**src/rtl/printer_pkg.sv**
```systemverilog
// Shared types and constants for the printer byte spooler and its serial neighbours.
package printer_pkg;

    typedef enum logic [1:0] {
        StIdle,
        StIssue,
        StSettle,
        StWaitDone
    } spool_state_t;

    localparam logic [7:0] ASCII_CR = 8'h0D;
    localparam logic [7:0] ASCII_LF = 8'h0A;

    // 50 MHz system clock divided down to 115200 baud (transmitter) and 714 baud (receiver).
    localparam int unsigned TX_BAUD_DIV = 434;
    localparam int unsigned RX_BAUD_DIV = 70028;

endpackage

```
**src/rtl/spool_fifo.sv**
```systemverilog
// Register-array byte FIFO; pointers carry an extra wrap bit so occupancy is a plain subtraction.
module spool_fifo
    import printer_pkg::*;
#(
    parameter int unsigned DEPTH = 16,
    localparam int unsigned AW   = $clog2(DEPTH),
    localparam int unsigned LW   = AW + 1
) (
    input  logic          clk_i,
    input  logic          rst_ni,
    input  logic          push_i,
    input  logic [7:0]    wdata_i,
    input  logic          pop_i,
    input  logic          flush_i,
    output logic [7:0]    rdata_o,
    output logic [LW-1:0] level_o,
    output logic [LW-1:0] level_next_o,
    output logic          full_o,
    output logic          empty_o
);

    logic [LW-1:0] wptr_q, wptr_d;
    logic [LW-1:0] rptr_q, rptr_d;
    logic [7:0]    mem_q [DEPTH];
    logic          do_push, do_pop;

    assign level_o = wptr_q - rptr_q;
    assign full_o  = (level_o == LW'(DEPTH));
    assign empty_o = (wptr_q == rptr_q);

    // A pop frees the slot the same-cycle push lands in, so full+pop still accepts the byte.
    assign do_pop  = pop_i && !empty_o && !flush_i;
    assign do_push = push_i && (!full_o || do_pop) && !flush_i;

    always_comb begin
        wptr_d = wptr_q;
        rptr_d = rptr_q;
        if (flush_i) begin
            wptr_d = '0;
            rptr_d = '0;
        end else begin
            if (do_push) begin
                wptr_d = wptr_q + LW'(1);
            end
            if (do_pop) begin
                rptr_d = rptr_q + LW'(1);
            end
        end
    end

    assign level_next_o = wptr_d - rptr_d;
    assign rdata_o      = mem_q[rptr_q[AW-1:0]];

    always_ff @(posedge clk_i or negedge rst_ni) begin
        if (!rst_ni) begin
            wptr_q <= '0;
            rptr_q <= '0;
        end else begin
            wptr_q <= wptr_d;
            rptr_q <= rptr_d;
        end
    end

    always_ff @(posedge clk_i) begin
        if (do_push) begin
            mem_q[wptr_q[AW-1:0]] <= wdata_i;
        end
    end

endmodule

```
**src/rtl/printer_spooler.sv**
```systemverilog
// Byte spooler between the printer receiver and the UART transmitter, with hold and overflow.
// Define PRINTER_CRLF_EN to expand every transmitted CR into CR LF.
module printer_spooler
    import printer_pkg::*;
#(
    parameter int unsigned DEPTH      = 16,
    parameter int unsigned HOLD_LEVEL = 12,
    localparam int unsigned LW        = $clog2(DEPTH) + 1
) (
    input  logic          clk_i,
    input  logic          rst_ni,
    input  logic          rx_valid_i,
    input  logic [7:0]    rx_byte_i,
    input  logic          flush_i,
    input  logic          tx_ready_i,
    output logic          tx_req_o,
    output logic [7:0]    tx_data_o,
    output logic          hold_o,
    output logic          overflow_o,
    output logic [LW-1:0] level_o
);

    localparam logic [LW-1:0] HoldLvl = LW'(HOLD_LEVEL);

    spool_state_t  state_q;
    logic          tx_req_q;
    logic [7:0]    tx_data_q;
    logic          hold_q;
    logic          overflow_q;

    logic [7:0]    head;
    logic [LW-1:0] level, level_next;
    logic          full, empty;
    logic          lf_pend, idle_go, lf_go, pop, drop;

    // Flush wins over any issue decision taken in the same cycle.
    assign idle_go = (state_q == StIdle) && tx_ready_i && !flush_i;
    assign lf_go   = idle_go && lf_pend;
    assign pop     = idle_go && !lf_pend && !empty;
    assign drop    = rx_valid_i && full && !pop && !flush_i;

    spool_fifo #(
        .DEPTH (DEPTH)
    ) u_fifo (
        .clk_i        (clk_i),
        .rst_ni       (rst_ni),
        .push_i       (rx_valid_i),
        .wdata_i      (rx_byte_i),
        .pop_i        (pop),
        .flush_i      (flush_i),
        .rdata_o      (head),
        .level_o      (level),
        .level_next_o (level_next),
        .full_o       (full),
        .empty_o      (empty)
    );

`ifdef PRINTER_CRLF_EN
    logic lf_pend_q;

    // An LF is owed once a CR has actually gone out on tx_req; it is not a FIFO entry.
    always_ff @(posedge clk_i or negedge rst_ni) begin
        if (!rst_ni) begin
            lf_pend_q <= 1'b0;
        end else if (flush_i || lf_go) begin
            lf_pend_q <= 1'b0;
        end else if ((state_q == StIssue) && (tx_data_q == ASCII_CR)) begin
            lf_pend_q <= 1'b1;
        end
    end

    assign lf_pend = lf_pend_q;
`else
    assign lf_pend = 1'b0;
`endif

    always_ff @(posedge clk_i or negedge rst_ni) begin
        if (!rst_ni) begin
            state_q   <= StIdle;
            tx_req_q  <= 1'b0;
            tx_data_q <= 8'h00;
        end else begin
            tx_req_q <= 1'b0;
            unique case (state_q)
                StIdle: begin
                    if (lf_go) begin
                        tx_data_q <= ASCII_LF;
                        tx_req_q  <= 1'b1;
                        state_q   <= StIssue;
                    end else if (pop) begin
                        tx_data_q <= head;
                        tx_req_q  <= 1'b1;
                        state_q   <= StIssue;
                    end
                end
                StIssue: begin
                    state_q <= StSettle;
                end
                // The transmitter may not have dropped tx_ready yet, so it is ignored here.
                StSettle: begin
                    state_q <= StWaitDone;
                end
                StWaitDone: begin
                    if (tx_ready_i) begin
                        state_q <= StIdle;
                    end
                end
                default: begin
                    state_q <= StIdle;
                end
            endcase
        end
    end

    always_ff @(posedge clk_i or negedge rst_ni) begin
        if (!rst_ni) begin
            hold_q     <= 1'b0;
            overflow_q <= 1'b0;
        end else begin
            hold_q <= (level_next >= HoldLvl);
            if (flush_i) begin
                overflow_q <= 1'b0;
            end else if (drop) begin
                overflow_q <= 1'b1;
            end
        end
    end

    assign tx_req_o   = tx_req_q;
    assign tx_data_o  = tx_data_q;
    assign hold_o     = hold_q;
    assign overflow_o = overflow_q;
    assign level_o    = level;

endmodule

```
**config.mk**
```make
export PLATFORM = asap7
export DESIGN_NAME = printer_spooler
export DESIGN_NICKNAME = d
export VERILOG_FILES = /design/src/rtl/printer_pkg.sv /design/src/rtl/spool_fifo.sv /design/src/rtl/printer_spooler.sv
export SDC_FILE = /design/constraint.sdc
export NUM_CORES = 1
export LEC_CHECK = 0
export BUFFER_PORTS_ARGS = -buffer_cell BUFx3_ASAP7_75t_R
export CAP_MARGIN = 5
export CORE_UTILIZATION = 55
export CORNER = BC
export CTS_BUF_LIST = BUFx2_ASAP7_75t_R BUFx4_ASAP7_75t_R BUFx8_ASAP7_75t_R
export CTS_CLUSTER_DIAMETER = 5
export DETAILED_ROUTE_END_ITERATION = 8
export GPL_ROUTABILITY_DRIVEN = 0
export HOLD_SLACK_MARGIN = 15.0
export PLACE_DENSITY = 0.81
export SYNTH_ARGS = -nofsm -noshare
export SYNTH_HDL_FRONTEND = slang
export SYNTH_SLANG_ARGS = --single-unit
```
**constraint.sdc**
```tcl
# times in ps, capacitances in fF
create_clock -name clk_i -period 830 [get_ports clk_i]
set_clock_uncertainty 20 [all_clocks]
set_input_delay 41.5 -clock clk_i [delete_from_list [all_inputs] [get_ports clk_i]]
set_output_delay 41.5 -clock clk_i [all_outputs]
set_load 2 [all_outputs]
```
; After elaboration in Yosys (flattened, before gate mapping)
; Memories as Yosys holds them, arrays and structs flattened. A register that Yosys moved wholly into a read port is not among the register bits.
; Index checks and enable logic that the tools add are counted.
[totals]
latchBits = 0
n_memories = 1
output_inout_bits = 16
input_bits = 13
mem_bits_rw = 128
regBits = 15
romBits = 0
wordCells = 52
[classes]
bitwise = 0
multipliers = 0
n_reduce_logical = 20
eq_ne = 7
shift = 0
n_lt_le_gt_ge = 1
div_mod_pow = 0
add_sub_neg = 4
mux = 13
[memory_table]
columns = name, depth, width, rd, rd_ports_with_merged_regs, write_ports, line
row1 = u_fifo.mem_q, 16, 8, 1, 1, 1, spool_fifo.sv:24  ; logic [7:0] mem_q [DEPTH];
[ops]
columns = operator, count
row1 = $mux 5, 4
row2 = $add 5x1->5 const B, 2
row3 = $logic_and 1x1->1, 10
row4 = $sub 5x5->5, 2
row5 = $pmux 2 s4, 1
row6 = $mux 1, 6
row7 = $eq 5x5->1, 1
row8 = $eq 5x5->1 const B, 1
row9 = $ge 5x4->1 const B, 1
row10 = $logic_not 1->1, 5
row11 = $eq 2x2->1 const B, 2
row12 = $mux 2, 2
row13 = $ne 2x2->1 const B, 2
row14 = $reduce_and 2->1, 2
row15 = $eq 2x1->1 const B, 1
row16 = $logic_not 2->1, 1
row17 = $reduce_bool 2->1, 1
row18 = $logic_or 1x1->1, 1

; Depth between registers and ports, before layout
; Gate-level depths: netlist of the first run.
[logic_depth]
word_depth = 13
mapped_depth = 17

; Hierarchy
; Synthesis of the first run repeated with hierarchy kept, for this count alone.
[unflattened]
cells_unflattened = 854
area_unflattened_um2 = 112.193
[modules_own_cells]
columns = module, cells_each, area_per_inst_um2, seq_area_each_um2, n_inst
row1 = spool_fifo, 797, 103.547, 41.116, 1
row2 = printer_spooler, 57, 8.646, 4.928, 1

; Least setup slack after synthesis of the first run
; No wires, ideal clock.
[synth_timing]
kind = flip-flop to flip-flop
from = reg u_fifo.rptr_q[0]
to = reg hold_q, in the netlist hold_o
path_slack_ps = 414.6
t_arrival_ps = 380.3
path_stages_with_launch = 18
path_buffers = 4
t_required_ps = 795.0
path_cell_list = DFFASRHQNx1 -> BUFx2 -> INVx1 -> BUFx2 -> BUFx2 -> AND2x2 -> FAx1 -> INVx1 -> MAJx2 -> AOI211x1 -> OA31x2 -> OR3x1 -> BUFx6f -> XOR2x1 -> AND2x2 -> XOR2x2 -> XNOR2x2 -> OAI21x1
[synth_between]
elab_chain_len = 12
word_cells_on_any_way = 18
cone_classes = add/sub (3) / order compare (1) / eq/ne (2) / mux (4) / reduce/logical (8)
[synth_rtl]
columns = element, line
row1 = "start, declared", spool_fifo.sv:23  ; logic [LW-1:0] rptr_q, rptr_d;
row2 = "start signal, assigned", spool_fifo.sv:60  ; rptr_q <= rptr_d;
row3 = branches (longest 5 deep; another with $sub 5x5->5), -
row4 = $logic_or 1x1->1 (*), spool_fifo.sv:33  ; assign do_push = push_i && (!full_o || do_pop) && !flush_i;
row5 = $logic_and 1x1->1 (*) (2 in a row), spool_fifo.sv:33
row6 = $mux 5 (*), spool_fifo.sv:42  ; if (do_push) begin
row7 = $mux 5 (*), spool_fifo.sv:38  ; if (flush_i) begin
row8 = via u_fifo.wptr_d[4], spool_fifo.sv:22  ; logic [LW-1:0] wptr_q, wptr_d;
row9 = $sub 5x5->5 (*), spool_fifo.sv:51  ; assign level_next_o = wptr_d - rptr_d;
row10 = $ge 5x4->1 (*), printer_spooler.sv:120  ; hold_q <= (level_next >= HoldLvl);
row11 = "end signal, assigned", printer_spooler.sv:120
row12 = "end, declared", printer_spooler.sv:28  ; logic hold_q;
; Mark *: on every way through the listed nets, which the timed path passes.
; A chain may end at the register's enable or synchronous reset.

; Worst setup path after layout of the first run
[layout_timing]
from = reg u_fifo.rptr_q[1]
to = reg hold_q, in the netlist hold_o
; The elaborated chain is that of the path after synthesis.

==> impl_metrics.json, run 1 <==
{
  "yosysTopAreaCell": "DFFHQNx1",
  "min_period_ps": 557,
  "synthDistinctLibCells": 40,
  "grt-ovfl-total": 0,
  "initial_utilization_pct": 55.8,
  "status": "finished clean",
  "firstDrtPassIters": 4,
  "layout.area.seq_um2": 46.0,
  "nFillCells": 1001,
  "ys_seq_area_share_pct": 41.7,
  "startpoint": "u_fifo.rptr_q[1]",
  "regToRegSetupSlack_ps": 273,
  "routed_wl_um": 2070,
  "synthArstFlopShare_pct": 15.2,
  "hpwl_um": 1350,
  "area_delta_synth_final_pct": 6.85,
  "nets": 890,
  "postSynthAreaPerCell_um2": 0.131,
  "yosysWarningCount": 1,
  "post-place-ws_ps": 292,
  "multi_input_area_um2": 56.4,
  "drt-vias-per-instance": 7.29,
  "fp-row-count": 52,
  "crit_path_start_kind": "flip-flop",
  "gr-usage-all-layers_pct": 9.91,
  "place_inst": 928,
  "worstMarginPinSlew_ps": 239,
  "rr_startpoint": "u_fifo.rptr_q[1]",
  "crit_path_max_fanout": 51,
  "core_um2": 198,
  "die_area_um2": 262,
  "power.leakage_nw": 74.8,
  "cts_root_buf": "BUFx4",
  "path_class": "flip-flop to flip-flop",
  "ios": 29,
  "hold_path.class": "flip-flop to flip-flop",
  "setup_viol": 0,
  "grt_pass1_wl_um": 3300,
  "endpoint": "hold_o",
  "slew_headroom_pct": 25.2,
  "final_common_cell": "DFFHQNx1",
  "synth_cells": 845,
  "crit_arrival_ps": 580,
  "grt_pass1_vias": 6377,
  "first_iter_violations": 168,
  "required_ps": 853,
  "tns_ps": 0,
  "worstHoldStart": "u_fifo.mem_q[3][3]",
  "ir_worst_vdd_uv": 1800,
  "powerDensity_nw_per_um2": 7520,
  "synth.ff_latch_count": 151,
  "hold_viol_final": 0,
  "synthFlopType": "DFFHQNx1",
  "vias": 7236,
  "worst-r2r-cell-count": 13,
  "portBuffers": 28,
  "fin_ws_ps": 273,
  "path_clk_slew_ps": 14,
  "cts.sinks": 151,
  "slew_viol_final": 0,
  "fmax_mhz": 1790,
  "wl_per_cell_um": 2.09,
  "drive_gt1_share_pct": 35.1,
  "die_w_um": 16.2,
  "clk_latency_ps": 60,
  "h-tree-depth": 4,
  "route.detailed.drc": 0,
  "r2r-end": "hold_o",
  "diodes": 0,
  "final_cells": 992,
  "grt_max_degree": 84,
  "final_cell_mix": "DFFHQNx1, AO21x1, OA21x2",
  "syn-cell-area_um2": 110,
  "synthTopCellsByArea": "DFFHQNx1, AO21x1, OA21x2",
  "fin_crit_sh_pct": 67.1,
  "synth_top_area_share_pct": 33.8,
  "rsz0062_at_grt": "no",
  "cp-end-kind": "flip-flop",
  "dieHeight_um": 16.2,
  "cts.path.max_buffers": 2,
  "maxCapViolCount": 0,
  "numCtsBuffers": 17,
  "cts_tree": "built",
  "antenna_left": 0
}
==> how the worst min path moves through the flow <==
stage | depth (start not counted) | end | slack (ps)
detailed placement | 1 | u_fifo.mem_q[3][3] | 15
CTS | 1 | u_fifo.mem_q[3][3] | 15
finish | 1 | u_fifo.mem_q[3][3] | 15
global route | 1 | u_fifo.mem_q[7][3] | 17
floorplan | 0 | hold_o | 5
global placement | 1 | u_fifo.mem_q[3][3] | 15
==> cell families (layout without fill, tap and decap cells) <==
| kind of cell | Yosys count | in the layout | synth area share [%] |
|---|---|---|---|
| AO/OA/AOI/OAI | 290 | 290 | 27.0 |
| XOR/XNOR | 17 | 17 | 2.48 |
| adder cells (fa/ha/maj) | 3 | 3 | 0.488 |
| buffers and inverters | 119 | 140 | 7.23 |
| flip-flops | 151 | 151 | 41.7 |
| other | 1 | 23 | 0.0396 |
| AND/OR/NAND/NOR | 264 | 264 | 21.1 |
==> cells in the mapped netlist (2+ instances only) <==
cell and count:
DFFHQNx1 128, AO21x1 114, OA21x2 91, NAND2x1 88, NOR2x1 70, BUFx2 66, AND2x2 61, INVx1 42
OAI21x1 38, OA211x2 34, DFFASRHQNx1 23, OR3x1 21, XNOR2x2 14, AND3x1 10, AND4x1 5, BUFx6f 4
OR2x2 4, OR4x1 3, AO31x2 2, AO32x1 2, AOI22x1 2, BUFx3 2, FAx1 2, INVx3 2
XOR2x2 2
==> metal layers <==
| metal | wire length, um | track usage (%) | part of all wire (%) | up-vias |
|---|---|---|---|---|
| M2 | 901 | 26.4 | 44 | 3973 |
| M7 | 0 | 0 | 0 | - |
| M5 | 26 | 2.03 | 1.3 | 0 |
| M4 | 207 | 2.24 | 10 | 30 |
| M6 | 0 | 0 | 0 | 0 |
| M3 | 934 | 18.0 | 45 | 390 |
| M1 | - | - | - | 2843 |
==> power by group <==
group / internal [mW] / total (mW) / switching, mW
Combinational: 0.147 / 0.253 / 0.106
Clock: 0.108 / 0.217 / 0.109
Sequential: 0.372 / 0.418 / 0.0464
Total: 0.627 / 0.888 / 0.261
==> critical path, cell delays in order (launching register included) <==
cell	delay (ps)
DFFASRHQNx1	39
BUFx3	33
INVx1	115
FAx1	44
INVx1	14
MAJx2	23
AOI211x1	22
OA31x2	26
OR3x1	64
XOR2x1	35
AND2x2	20
XOR2x2	24
XNOR2x2	25
OAI21x1	6
==> state kept, by name, indices dropped and copies added (netlist names) <==
name / flops
u_fifo.rptr_q: 5
overflow_o: 1
hold_o: 1
state_q: 2
tx_req_o: 1
u_fifo.mem_q: 128
tx_data_o: 8
u_fifo.wptr_q: 5
==> what timing repair did <==
action                    CTS  global route
gates resized for setup     0             0
setup buffers               0             0
hold buffers               32             0
hold endpoints to repair  162             0
==> through the flow <==
step	power (mW)	util (%)	hold WS [ps]	cell area (um^2)
global route	0.911	59.7	16.9	118
finish	0.888	59.7	15.0	118
detailed placement	0.674	56.2	15.0	111
floorplan	0.642	-	4.60	111
global placement	0.672	56.2	14.8	111
CTS	0.888	59.7	15.2	118
==> cell type report <==
class                      count  area share (%)
multi-input combinational    574            47.8
sequential                   151            39.0
timing repair buffer          63            4.32
clock buffer                  21            2.79
tap                          104            2.57
inverter                      45            1.73
clock inverter                11           0.951
tie                           23           0.852
(Power assumes the default switching activity.)
==> run 2, diff against run 1 <==
Clock period 830 ps to 570 ps, I/O delays scaled along.
==> run 2 against run 1 <==
Against the previous run:
- register-to-register slack got worse by 130 ps
- power increased by 49%
- via count increased by 1.9%
- core utilization increased by 1.7 points
- setup slack got worse by 130 ps
- cell area increased by 2.9%
- largest power group unchanged
- worst hold slack about the same
- wire length increased by 1.5%
- largest cell class unchanged
- die area unchanged
==> impl_metrics.json, run 2 (synthesis results as in run 1) <==
{
  "cp-end-kind": "flip-flop",
  "area_delta_synth_final_pct": 9.96,
  "cts_tree": "built",
  "crit_arrival_ps": 452,
  "path_clk_slew_ps": 16,
  "status": "finished clean",
  "first_iter_violations": 164,
  "final_cell_mix": "DFFHQNx1, AO21x1, OA21x2",
  "clk_latency_ps": 60,
  "maxCapViolCount": 0,
  "wl_m2_um": 850,
  "crit_path_max_fanout": 18,
  "firstDrtPassIters": 4,
  "grt-ovfl-total": 0,
  "die_area_um2": 262,
  "nets": 915,
  "cts_hold_buf": 55,
  "largest_register_ffs": 128,
  "fmax_mhz": 2340,
  "fin_crit_sh_pct": 75.1,
  "drive_gt1_share_pct": 36.9,
  "final_common_cell": "DFFHQNx1",
  "wl_per_cell_um": 2.07,
  "numCtsBuffers": 17,
  "h-tree-depth": 4,
  "hpwl_um": 1340,
  "ios": 29,
  "power.leakage_nw": 76.7,
  "diodes": 0,
  "dr_wl_m4_um": 215,
  "die_w_um": 16.2,
  "worstMarginPinSlew_ps": 217,
  "path_class": "flip-flop to flip-flop",
  "grt_max_degree": 83,
  "slew_viol_final": 0,
  "fp-row-count": 52,
  "setup_viol": 0,
  "fin_ws_ps": 142,
  "rsz0062_at_grt": "no",
  "initial_utilization_pct": 55.8,
  "gr-usage-all-layers_pct": 9.88,
  "required_ps": 594,
  "hold_ws_ps": 15.0,
  "hold_path.class": "flip-flop to flip-flop",
  "cts-resized-gates": 0,
  "power_mw": 1.32,
  "min_period_ps": 428,
  "post-place-ws_ps": 151,
  "dpl_cell_area_um2": 111,
  "slew_headroom_pct": 32.2,
  "vias": 7372,
  "portBuffers": 28,
  "crit_path_start_kind": "flip-flop",
  "routed_wl_um": 2100,
  "drt-vias-per-instance": 7.25,
  "dr_wl_m3_um": 999,
  "postCtsSetupBuffers": 0,
  "route.detailed.drc": 0,
  "cts_root_buf": "BUFx4",
  "powerDensity_nw_per_um2": 10900,
  "grt_pass1_vias": 6497,
  "hold_viol_final": 0,
  "antenna_left": 0,
  "cts.sinks": 151,
  "ir_worst_vdd_uv": 3230,
  "grt_pass1_wl_um": 3290,
  "postLayoutCellArea_um2": 121,
  "cts.path.max_buffers": 2,
  "dieHeight_um": 16.2,
  "core_um2": 198,
  "tns_ps": 0
}
-- run 2: metrics by stage --
| step | util [%] | cells |
|---|---|---|
| 6_report | 61.4 | 1017 |
| 2_1_floorplan | - | 867 |
| 3_3_place_gp | 56.3 | 930 |
| 4_1_cts | 61.4 | 1017 |
| 5_1_grt | 61.4 | 1017 |
| 3_5_place_dp | 56.3 | 930 |
-- run 2: final timing paths --
path	from	to	slack, ps	depth (start not counted)
setup / recovery	u_fifo.wptr_q[0]	hold_o	142	12
hold / removal	u_fifo.mem_q[7][3]	u_fifo.mem_q[7][3]	15	1
setup reg to reg	u_fifo.wptr_q[0]	hold_o	142	12
hold reg to reg	u_fifo.mem_q[7][3]	u_fifo.mem_q[7][3]	15	1
max in group asynchronous	rst_ni	tx_data_o[1]	456	8
min in group asynchronous	rst_ni	tx_data_o[4]	24	7
-- run 2: worst max-delay path: stages, from the launching register on --
cell and delay [ps]:
DFFASRHQNx1 78, AND2x2 28, FAx1 23, INVx1 13, MAJx2 23, AOI211x1 23, OA31x2 26, OR3x1 64
XOR2x1 36, AND2x2 21, XOR2x2 24, XNOR2x2 25, OAI21x1 5
-- run 2: area by class of cell --
type / instances / area, um^2
clock buffer: 17 / 2.90
clock inverter: 15 / 3.11
fill: 949 / 76.4
inverter: 45 / 2.04
multi-input combinational: 574 / 56.4
sequential: 151 / 46.0
tap: 104 / 3.03
tie: 23 / 1.01
timing repair buffer: 88 / 6.95
-- run 2: power by group --
group | switching (mW) | internal [mW]
sequential | 0.0677 | 0.541
clock | 0.184 | 0.154
combinational | 0.154 | 0.222
total | 0.406 | 0.917
-- run 2: metal layers --
layer | up-vias | track usage, %
M7 | - | 0
M6 | 0 | 0
M5 | 2 | 2.40
M4 | 40 | 2.39
M3 | 429 | 19.2
M2 | 4008 | 24.3
M1 | 2893 | -
